`config.mk`:
```
export PLATFORM = ihp-sg13g2
export DESIGN_NAME = digit_scan_mux_flat
export DESIGN_NICKNAME = d
export VERILOG_FILES = /design/src/rtl/digit_scan_mux_if.sv /design/src/rtl/digit_scan_mux.sv /design/src/flat_wrapper.sv
export SDC_FILE = /design/constraint.sdc
export NUM_CORES = 1
export LEC_CHECK = 0
export BUFFER_PORTS_ARGS = -buffer_cell sg13g2_buf_4
export CAP_MARGIN = 20
export CORE_MARGIN = 20
export CORE_UTILIZATION = 50
export CTS_CLUSTER_DIAMETER = 50
export DETAILED_ROUTE_END_ITERATION = 12
export HOLD_SLACK_MARGIN = 0.12
export PLACE_DENSITY = 0.8
export SETUP_SLACK_MARGIN = 0.4
export SLEW_MARGIN = 15
export SYNTH_ARGS = -nofsm -noshare
export SYNTH_HDL_FRONTEND = slang
export SYNTH_SLANG_ARGS = --single-unit
```
`constraint.sdc`:
```
create_clock -name clk -period 1.3 [get_ports clk]
set_input_delay 0.39 -clock clk [delete_from_list [all_inputs] [get_ports clk]]
set_output_delay 0.39 -clock clk [all_outputs]
set_load 0.01 [all_outputs]
```
`src/rtl/digit_scan_mux_if.sv`:
```
// digit_scan_mux_if: load/value/blanking inputs and scan outputs of the digit scanner.
interface digit_scan_mux_if #(parameter int NUM_DIGITS = 4);
  localparam int IW = NUM_DIGITS > 1 ? $clog2(NUM_DIGITS) : 1;
  logic                    load;
  logic [4*NUM_DIGITS-1:0] value;
  logic                    lz_blank;
  logic [3:0]              nibble;
  logic [NUM_DIGITS-1:0]   digit_en;
  logic [IW-1:0]           digit_idx;
  logic                    frame_done;
  modport master(output load, value, lz_blank, input nibble, digit_en, digit_idx, frame_done);
  modport slave(input load, value, lz_blank, output nibble, digit_en, digit_idx, frame_done);
endinterface

```
`src/rtl/digit_scan_mux.sv`:
```
// digit_scan_mux: multiplexed 7-segment digit scanner with frame-aligned updates and zero blanking.
module digit_scan_mux #(
  parameter int NUM_DIGITS  = 4,
  parameter int REFRESH_DIV = 50000,
  parameter int DIV_WIDTH   = 16
) (
  input logic clk,
  input logic rst,
  digit_scan_mux_if.slave bus
);
  localparam int W  = 4*NUM_DIGITS;
  localparam int IW = NUM_DIGITS > 1 ? $clog2(NUM_DIGITS) : 1;
  logic [DIV_WIDTH-1:0] cnt;
  logic [IW-1:0] idx;
  logic [W-1:0] shadow, active;
  logic pending, slot_end, wrap;
  logic [NUM_DIGITS-1:0] keep;
  assign slot_end = cnt == DIV_WIDTH'(REFRESH_DIV-1);
  assign wrap     = slot_end && idx == IW'(NUM_DIGITS-1);
  always_ff @(posedge clk) begin
    if (rst) begin
      cnt     <= '0;
      idx     <= '0;
      shadow  <= '0;
      active  <= '0;
      pending <= 1'b0;
    end else begin
      cnt <= slot_end ? '0 : cnt + 1'b1;
      if (slot_end) idx <= idx == IW'(NUM_DIGITS-1) ? '0 : idx + 1'b1;
      if (bus.load) shadow <= bus.value;
      // a load landing on the wrap cycle bypasses the shadow so it is not lost for a frame
      if (wrap) begin
        active  <= bus.load ? bus.value : pending ? shadow : active;
        pending <= 1'b0;
      end else if (bus.load) pending <= 1'b1;
    end
  end
  for (genvar g = 0; g < NUM_DIGITS; g++) begin : g_keep
    assign keep[g] = (g == 0) || !bus.lz_blank || (active >> (4*g)) != '0;
  end
  always_comb begin
    bus.nibble     = active[{idx, 2'b00} +: 4];
    bus.digit_en   = (cnt != '0 && keep[idx]) ? NUM_DIGITS'(1) << idx : '0;
    bus.digit_idx  = idx;
    bus.frame_done = wrap;
  end
endmodule

```
`src/flat_wrapper.sv`:
```
// flat-port wrapper written by rule: the top's interface ports become plain ports
module digit_scan_mux_flat 
#(
  parameter int NUM_DIGITS  = 4,
  parameter int REFRESH_DIV = 50000,
  parameter int DIV_WIDTH   = 16
)
  (clk, rst, bus_load, bus_value, bus_lz_blank, bus_nibble, bus_digit_en, bus_digit_idx, bus_frame_done);
  digit_scan_mux_if #(.NUM_DIGITS(NUM_DIGITS)) bus_i ();
  input logic clk;
  input logic rst;
  input wire logic [$bits(bus_i.load)-1:0] bus_load;
  input wire logic [$bits(bus_i.value)-1:0] bus_value;
  input wire logic [$bits(bus_i.lz_blank)-1:0] bus_lz_blank;
  output wire logic [$bits(bus_i.nibble)-1:0] bus_nibble;
  output wire logic [$bits(bus_i.digit_en)-1:0] bus_digit_en;
  output wire logic [$bits(bus_i.digit_idx)-1:0] bus_digit_idx;
  output wire logic [$bits(bus_i.frame_done)-1:0] bus_frame_done;
  assign bus_i.load = bus_load;
  assign bus_i.value = bus_value;
  assign bus_i.lz_blank = bus_lz_blank;
  assign bus_nibble = bus_i.nibble;
  assign bus_digit_en = bus_i.digit_en;
  assign bus_digit_idx = bus_i.digit_idx;
  assign bus_frame_done = bus_i.frame_done;
  digit_scan_mux #(.NUM_DIGITS(NUM_DIGITS), .REFRESH_DIV(REFRESH_DIV), .DIV_WIDTH(DIV_WIDTH)) u_core (.clk(clk), .rst(rst), .bus(bus_i));
endmodule
```
==> run_results.csv, run 1 <==
group,metric,value,unit
min_path,hold_class,"reg2reg",
die,die_height,137,um
die,rows,24,
sta,final_hold_viol_count,0,
yosys,synth_top_cell_area_share,0.536,
setup_path,reg2reg_from,"u_core.cnt[0]",
power,pwr-share-clk,0.212,
global_routing,grt_use_metal4,0,
power,switching_power,0.424,mW
placed_design,port_buffers,30,
yosys,yosysMostFrequentCell,"dfrbpq_1",
global_routing,grt_max_degree,9,
sta,finalSetupViolations,14,
power,power_leakage,201,nW
clock_network,ctsHtreeMaxLevel,3,
route,first_pass_iters,4,
global_routing,grt_pass1_vias,2090,
sta,maxSlewViolCount,0,
global_routing,use_metal3,0.0981,
power,p_total,2.93,mW
yosys,yosysUniqueCellTypes,29,
job,cap_violations,0,
setup_path,crit_fanout,4,
yosys,ys.warnings.count,1,
clock_network,clk_latency,230,ps
setup_path,reg2reg_depth,6,
global_routing,antenna_found_initial,0,
sta,post-route-period-util,1.21,
setup_path,reg2reg_to,"u_core.active[2]",
route,wl_per_cell,21.0,um
sta,timing.final.crit_period,1570,ps
min_path,min_path_cells,2,
global_routing,grtUsagemetal2,0.163,
setup_path,arrival,1180,ps
layout,post-route-util,0.700,
placed_design,gp_congestion,0.481,
setup_path,critPathRequiredTime,910,ps
die,ioPinCount,31,
yosys,ys_ff_latch,51,
setup_path,critPathCaptureType,"output pin",
clock_network,cts_tree,"done",
placed_design,dp_slack,-57.0,ps
route,ant_nets,0,
route,wirelength,7840,um
setup_path,crit_type,"reg2out",
yosys,synth-main-ff-cell,"dfrbpq_1",
clock_network,cts_root_buffer,"buf_4",
sta,slew_headroom,0.891,
placed_design,dp_cells,346,
layout,n_antenna_cell,0,
sta,fmax,635,MHz
power,ir_drop,4720,uV
route,viasPerCell,5.25,
global_routing,grt-ovfl-total,0,
die,initial_core_util,0.535,
clock_network,clkTransAtPathRegs,50,ps
global_routing,grt.busiest_layer,"Metal2",
yosys,syn_avg_cell_area,19.1,sq um
setup_path,r2r_slack,0,ps
yosys,netlist_top_cells_area,"dfrbpq_1 (54%), mux2_1 (3.9%), a21oi_1 (3.7%)",
yosys,yosysSeqAreaShare,0.536,
sta,drv_fanout,0,
route,vias,1959,
sta,tightest_slew,274,ps
die,nWellTaps,0,
power,p_per_area,481,nW/um^2
die,design.die.area,18600,sq um
route,initialDrtViolationCount,157,
yosys,synth_area,4660,sq um
sta,rsz0062_at_grt,"yes",
yosys,synth_top_area_cell,"dfrbpq_1",
clock_network,clock_path_buffers,2,
sta,fin_worst_skew,6.09,ps
run_status,violations,"setup timing",
yosys,synth_common_cells,"dfrbpq_1 (51), nand2_1 (22), a21oi_1 (19), nor2_1 (19), nor2b_1 (18)",
die,coreArea,8710,sq um
layout,nNetsFinal,388,
die,die_w,137,um
route,drc_errors,0,
global_routing,grt_pass1_wl,13000,um
setup_path,start_kind,"flop",
min_path,min_to,"u_core.shadow[8]",
min_path,worstHoldStart,"u_core.shadow[8]",
yosys,syn_inst,244,
run_status,status,"complete, but fails checks",
sta,setup_slack,-275,ps
global_routing,grtUsageTotal,0.0634,
power,internal-power,2.51,mW
layout,area_growth_syn_to_layout,30.9,%
clock_network,cts_sinks,51,
placed_design,dp_hpwl,6070,um
power,p_comb_frac,0.049,
power,swShare,0.145,
layout,drive_gt1_frac,0.273,
power,seqPwrFrac,0.738,
clock_network,cts_buffers,9,
layout,stdcell_count,373,
## sequential cells by signal, indices dropped and copies added (netlist names)
name	count
u_core.shadow	16
u_core.bus.digit_idx	2
u_core.active	16
u_core.pending	1
u_core.cnt	16
## layout make-up
class / instances / area (sq um)
Fill cell: 411 / 2610
Sequential cell: 51 / 2520
Multi-Input combinational cell: 174 / 2010
Timing Repair Buffer: 78 / 1010
Tie cell: 51 / 370
Clock buffer: 11 / 145
Clock inverter: 5 / 27.2
Inverter: 3 / 16.3
## stage by stage
| stage | hold WS, ps | TNS, ps | cell area, sq um |
|---|---|---|---|
| 2_1_floorplan | 271 | -165 | 5110 |
| 3_3_place_gp | 285 | 0 | 5620 |
| 3_5_place_dp | 287 | -155 | 5620 |
| 4_1_cts | 300 | -1320 | 5940 |
| 5_1_grt | 322 | -2770 | 6100 |
| 6_report | 316 | -1370 | 6100 |
## power by group through the flow
stage               registers (mW)  clock network (mW)  logic (mW)
global route                  2.17               0.704       0.163
floorplan                     2.19                   0      0.0813
global placement              2.20                   0       0.134
finish                        2.17               0.624       0.144
CTS                           2.17               0.644       0.139
detailed placement            2.20                   0       0.137
## worst max-delay path by stage
stage              startpoint           endpoint  slack (ps)  depth (start not counted)
2_1_floorplan   u_core.cnt[0]  u_core.active[10]         -20                          6
3_3_place_gp   u_core.cnt[10]    bus_digit_en[1]           9                          6
3_5_place_dp   u_core.cnt[15]    bus_digit_en[1]         -60                          6
4_1_cts        u_core.cnt[10]    bus_digit_en[1]        -280                          6
5_1_grt        u_core.cnt[10]    bus_digit_en[1]        -380                          6
6_report       u_core.cnt[10]    bus_digit_en[1]        -270                          6
## metal layers
| metal | wire length, um | vias up |
|---|---|---|
| Metal1 | - | 1092 |
| Metal4 | 199 | 0 |
| Metal5 | 0 | - |
| Metal2 | 4220 | 837 |
| Metal3 | 3430 | 30 |
## what timing repair did
| action | 4_1_cts | 5_1_grt |
|---|---|---|
| resized for setup | 24 | 15 |
| pin swaps | 2 | 4 |
| setup buffers | 3 | 8 |
| hold buffers | 0 | 0 |
| endpoints found under the setup margin | 44 | 44 |
## cell families after synthesis
kind of cell              share of synthesized area
and+or+nand+nor                               0.229
DFF                                           0.536
AOI/OAI and AO/OA                            0.0436
muxes                                        0.0974
buffers and inverters                        0.0448
xor gates and xnor gates                     0.0467
other                                       0.00156
## worst max-delay path: stages, from the launching register on
cell and delay (ps):
dfrbpq_2 190, nor4_2 190, nand4_1 180, nor4_2 130, buf_2 120, nor4_1 60, buf_4 90
## cells in the final DEF, fill, tap and decap left out, types with 11 or more instances in the layout
cell / n
tiehi: 51
buf_4: 41
dfrbpq_1: 40
nand2_1: 22
buf_1: 22
a21oi_1: 19
nor2b_1: 18
nand2b_1: 16
buf_2: 15
buf_8: 11
dfrbpq_2: 11
No activity file was read; power rests on OpenSTA's default activity.
==> inputs of run 2 (changes only) <==
- PLACE_DENSITY: 0.8 -> 0.75
==> run_results.csv, run 2 (synthesis gave the netlist of run 1 again) <==
group,metric,value,unit
run_status,status,"complete, but fails checks",
run_status,violations,"setup timing",
die,coreArea,8710,sq um
global_routing,grt_pass1_vias,2172,
sta,post-route-period-util,1.25,
sta,maxSlewViolCount,0,
route,first_pass_iters,4,
min_path,hold_class,"reg2reg",
setup_path,slowest_delay,200,ps
placed_design,dp_hpwl,6220,um
setup_path,critPathCaptureType,"output pin",
global_routing,grtUsageTotal,0.0698,
global_routing,antenna_found_initial,0,
setup_path,path_buf_inv,2,
route,viasPerCell,5.50,
die,ioPinCount,31,
sta,fmax,615,MHz
power,power_leakage,188,nW
setup_path,path_delay_family,"simple AND/OR/NAND/NOR gates",
setup_path,crit_fanout,4,
layout,area_growth_syn_to_layout,39.4,%
sta,rsz0062_at_grt,"yes",
layout,regArea,2520,sq um
layout,drive_gt1_frac,0.296,
placed_design,gp_congestion,0.491,
clock_network,cts_sinks,51,
sta,final_hold_viol_count,0,
route,wl_metal2,5160,um
power,p_total,2.97,mW
sta,finalSetupViolations,8,
layout,mostFrequentLayoutCell,"tiehi",
die,design.die.area,18600,sq um
setup_path,cp_slowest_cell,"dfrbpq_1",
global_routing,grt-ovfl-total,0,
die,initial_core_util,0.535,
global_routing,grt_max_degree,9,
clock_network,cts_hold_buffers,0,
sta,timing.final.crit_period,1630,ps
clock_network,cts_tree,"done",
layout,multi_input_area,2070,sq um
route,wl_per_cell,24.1,um
layout,n_antenna_cell,0,
die,die_height,137,um
route,initialDrtViolationCount,144,
setup_path,arrival,1240,ps
setup_path,start_kind,"flop",
global_routing,grt_pass1_wl,14100,um
layout,fillers,365,
clock_network,cts_root_buffer,"buf_4",
route,wl_metal3,3870,um
setup_path,critPathRequiredTime,910,ps
sta,drv_fanout,0,
route,vias,2172,
layout,final_cell_mix,"tiehi (51), dfrbpq_1 (41), buf_1 (37)",
route,drc_errors,0,
sta,slew_headroom,0.874,
clock_network,clock_path_buffers,2,
layout,final_area,6490,sq um
power,p_per_area,458,nW/um^2
clock_network,clk_latency,240,ps
sta,setup_slack,-327,ps
sta,hold_ws,312,ps
clock_network,clkTransAtPathRegs,50,ps
die,nWellTaps,0,
route,ant_nets,0,
clock_network,cts_buffers,9,
setup_path,cp_common_cell,"nor4_1",
layout,reg_top3,"u_core.active (16), u_core.cnt (16), u_core.shadow (16)",
route,dr_wl_metal4,490,um
sta,tightest_slew,316,ps
placed_design,place_area,5690,sq um
layout,nNetsFinal,412,
route,wirelength,9520,um
sta,fin_worst_skew,8.43,ps
power,ir_drop,2710,uV
clock_network,ctsHtreeMaxLevel,3,
die,die_w,137,um
job,cap_violations,0,
die,rows,24,
setup_path,crit_chain,"nor4_1, nand4_1, nor4_2, buf_2, nor4_1, buf_4",
placed_design,port_buffers,30,
setup_path,crit_type,"reg2out",
-- run 2: cell types whose count changed in the layout (fill, tap and decap cells not counted), moves of 5 or more --
cell	delta
nor2_2	+5
buf_4	-5
buf_1	+15
nor2_1	-5
buf_8	+6
-- run 2: area by class of cell --
cell class | instances | area share
clock inverter | 5 | 0.00419
clock buffer | 9 | 0.0201
tie | 51 | 0.0570
sequential | 51 | 0.388
inverter | 3 | 0.00251
multi-input combinational | 174 | 0.319
timing repair buffer | 102 | 0.210
-- run 2: final timing paths --
path / startpoint / endpoint / slack [ps] / cells past startpoint
max: u_core.cnt[8] / bus_digit_en[1] / -330 / 6
min: u_core.shadow[0] / u_core.shadow[0] / 310 / 2
max reg2reg: u_core.cnt[0] / u_core.active[3] / 0 / 7
min reg2reg: u_core.shadow[0] / u_core.shadow[0] / 310 / 2
-- run 2: through the flow --
stage	setup slack [ps]	TNS, ps	util	std cells
floorplan	-16.5	-165	-	294
global placement	-15.8	-15.8	0.653	348
detailed placement	-19.4	-25.7	0.653	348
CTS	-231	-1130	0.724	386
global route	-424	-2690	0.746	395
finish	-327	-1480	0.746	395
-- run 2: worst min-delay path: cells and delay by family (launching register included) --
family             cells  cell delay [ps]
and+or+nand+nor        1               30
DFF                    1              170
AOI/OAI and AO/OA      1               70
-- run 2: where the power goes --
| group | internal, mW | switching [mW] | total (mW) |
|---|---|---|---|
| combinational | 0.0916 | 0.0905 | 0.182 |
| clock | 0.267 | 0.358 | 0.625 |
| sequential | 2.16 | 0.00881 | 2.16 |
| total | 2.51 | 0.457 | 2.97 |
-- run 2: repair_timing --
action | 4_1_cts | 5_1_grt
endpoints found under the setup margin | 44 | 47
gates resized for setup | 44 | 19
pin swaps | 17 | 8
setup buffers | 24 | 9
-- run 2: metal layers --
metal   vias up  GRT usage  part of all wire
Metal1     1135          -                 -
Metal2      953      0.179              0.54
Metal3       84      0.109              0.41
Metal4        0          0             0.051
Metal5        -          0                 0
==> inputs of run 3 (changes only) <==
- ABC_AREA: unset -> 1
- BUFFER_PORTS_ARGS: -buffer_cell sg13g2_buf_4 -> -buffer_cell sg13g2_buf_2
==> run_results.csv, run 3 <==
group,metric,value,unit
clock_network,clk_latency,240,ps
setup_path,crit_fanout,4,
route,first_pass_iters,4,
route,wl_per_cell,19.2,um
sta,finalSetupViolations,36,
power,switching_power,0.468,mW
setup_path,path_delay_family,"simple AND/OR/NAND/NOR gates",
sta,rsz0062_at_grt,"yes",
setup_path,critPathRequiredTime,910,ps
setup_path,reg2reg_from,"u_core.cnt[3]",
layout,fillers,380,
die,ioPinCount,31,
global_routing,grt.busiest_layer,"Metal2",
sta,final_hold_viol_count,0,
placed_design,dp_slack,-211,ps
yosys,yosysSeqAreaShare,0.542,
job,cap_violations,0,
setup_path,arrival,1180,ps
clock_network,cts_root_buffer,"buf_4",
sta,timing.final.crit_period,1570,ps
die,nWellTaps,0,
setup_path,crit_type,"reg2out",
global_routing,grt_max_degree,9,
placed_design,gp_congestion,0.491,
route,drc_errors,0,
clock_network,ctsHtreeMaxLevel,3,
power,pwr-share-clk,0.214,
setup_path,worst-path-stages,6,
clock_network,clock_path_buffers,2,
layout,n_antenna_cell,0,
setup_path,critPathCaptureType,"output pin",
global_routing,grtUsageTotal,0.0711,
sta,setup_slack,-271,ps
die,die_w,136,um
clock_network,clkTransAtPathRegs,60,ps
setup_path,crit_path_end,"bus_digit_en[3]",
yosys,ys.warnings.count,1,
route,vias,2428,
layout,multi_input_area,1830,sq um
power,ir_drop,4650,uV
clock_network,cts_buffers,9,
yosys,netlist_top_cells_area,"dfrbpq_1 (54%), nor2_1 (9.4%), inv_1 (7.9%)",
yosys,synth_top_cell_area_share,0.542,
route,ant_nets,0,
min_path,min_path_cells,2,
die,coreArea,8670,sq um
layout,mostFrequentLayoutCell,"inv_1",
sta,fin_worst_skew,8.59,ps
yosys,synth-main-ff-cell,"dfrbpq_1",
sta,drv_fanout,0,
layout,area_growth_syn_to_layout,42.7,%
layout,post-route-util,0.760,
yosys,yosysUniqueCellTypes,23,
setup_path,reg2reg_to,"u_core.cnt[4]",
setup_path,r2r_slack,-220,ps
setup_path,path_buf_inv,1,
power,p_per_area,454,nW/um^2
die,design.die.area,18500,sq um
die,initial_core_util,0.532,
power,internal-power,2.52,mW
yosys,ys_ff_latch,51,
clock_network,cts_hold_buffers,0,
setup_path,worstSetupStartpoint,"u_core.cnt[1]",
sta,slew_headroom,0.921,
layout,final_cell_mix,"inv_1 (63), buf_1 (60), tiehi (51)",
sta,maxSlewViolCount,0,
die,die_height,136,um
setup_path,slowest_delay,200,ps
power,seqPwrFrac,0.724,
setup_path,cp_slowest_cell,"dfrbpq_2",
placed_design,place_area,5550,sq um
setup_path,crit_chain,"nor2_1, nand3_1, nor3_1, a21o_2, nor2_2, buf_2",
run_status,status,"complete, but fails checks",
global_routing,grt_use_metal4,0.00310,
sta,fmax,637,MHz
global_routing,antenna_found_initial,0,
route,initialDrtViolationCount,156,
global_routing,grt-ovfl-total,0,
run_status,violations,"setup timing",
layout,regArea,2510,sq um
global_routing,grt_pass1_wl,14500,um
power,p_comb_frac,0.062,
setup_path,reg2reg_depth,17,
layout,final_area,6580,sq um
global_routing,grtUsagemetal2,0.194,
sta,post-route-period-util,1.21,
global_routing,use_metal3,0.0992,
layout,reg_top3,"u_core.active (16), u_core.cnt (16), u_core.shadow (16)",
clock_network,cts_tree,"done",
power,swShare,0.156,
min_path,hold_class,"reg2reg",
layout,drive_gt1_frac,0.266,
yosys,syn_inst,315,
clock_network,cts_sinks,51,
yosys,synth_area,4610,sq um
placed_design,port_buffers,30,
route,wl_metal3,3500,um
yosys,synth_common_cells,"inv_1 (67), nor2_1 (60), dfrbpq_1 (51)",
route,viasPerCell,4.98,
die,rows,24,
placed_design,dp_hpwl,6510,um
yosys,synth_top_area_cell,"dfrbpq_1",
power,power_leakage,177,nW
layout,nNetsFinal,503,
route,dr_wl_metal4,425,um
yosys,yosysMostFrequentCell,"inv_1",
yosys,syn_avg_cell_area,14.6,sq um
setup_path,start_kind,"flop",
route,wl_metal2,5430,um
route,wirelength,9360,um
global_routing,grt_pass1_vias,2413,
sta,tightest_slew,198,ps
[run 3: tightest hold or removal path: cells and delay by family (launching register included)]
family,cells,cell delay (ps)
AOI/OAI and AO/OA,1,50
buffers and inverters,1,30
DFF,1,190
[run 3: final cells by class]
type | instances | share of cell area
Sequential cell | 51 | 0.381
Multi-Input combinational cell | 183 | 0.278
Timing Repair Buffer | 119 | 0.197
Inverter | 68 | 0.0606
Tie cell | 51 | 0.0562
Clock buffer | 11 | 0.0221
Clock inverter | 5 | 0.00413
[run 3: how the worst min path moves through the flow]
stage,startpoint,endpoint
final,u_core.active[3],u_core.active[3]
after global routing,u_core.active[12],u_core.active[12]
after CTS,u_core.active[12],u_core.active[12]
after detailed placement,u_core.cnt[0],u_core.cnt[0]
after global placement,u_core.cnt[0],u_core.cnt[0]
after floorplan,u_core.cnt[0],u_core.cnt[0]
[run 3: timing repair]
item                       CTS  global route
setup buffers               45            12
setup endpoints to repair   45            45
pin swaps                   20            23
resized for setup           38            33
[run 3: kinds of logic (layout without fill, tap and decap cells)]
family / after synthesis / count (layout) / synth area share
AO/OA/AOI/OAI: 64 / 64 / 0.142
other: 1 / 51 / 0.00157
buffers and inverters: 80 / 203 / 0.0995
AND/OR/NAND/NOR: 119 / 119 / 0.215
flip-flops: 51 / 51 / 0.542
[run 3: stage by stage]
stage               total power, mW  setup TNS [ps]  hold WS [ps]  instances
global placement               2.36            -758           256        415
floorplan                      2.31               0           246        365
finish                         2.99           -5270           303        488
global route                   3.09           -9270           323        488
detailed placement             2.36            -815           259        415
CTS                            3.00           -2310           297        476
[run 3: power by group through the flow]
stage / logic, mW / registers [mW] / clock network [mW]
6_report: 0.184 / 2.17 / 0.640
3_3_place_gp: 0.160 / 2.20 / 0
4_1_cts: 0.176 / 2.17 / 0.656
3_5_place_dp: 0.164 / 2.20 / 0
5_1_grt: 0.207 / 2.17 / 0.718
2_1_floorplan: 0.117 / 2.19 / 0
[run 3: per-layer routing]
metal / vias to the layer above / part of all wire
Metal2: 1045 / 0.58
Metal1: 1322 / -
Metal5: - / 0
Metal3: 61 / 0.37
Metal4: 0 / 0.045
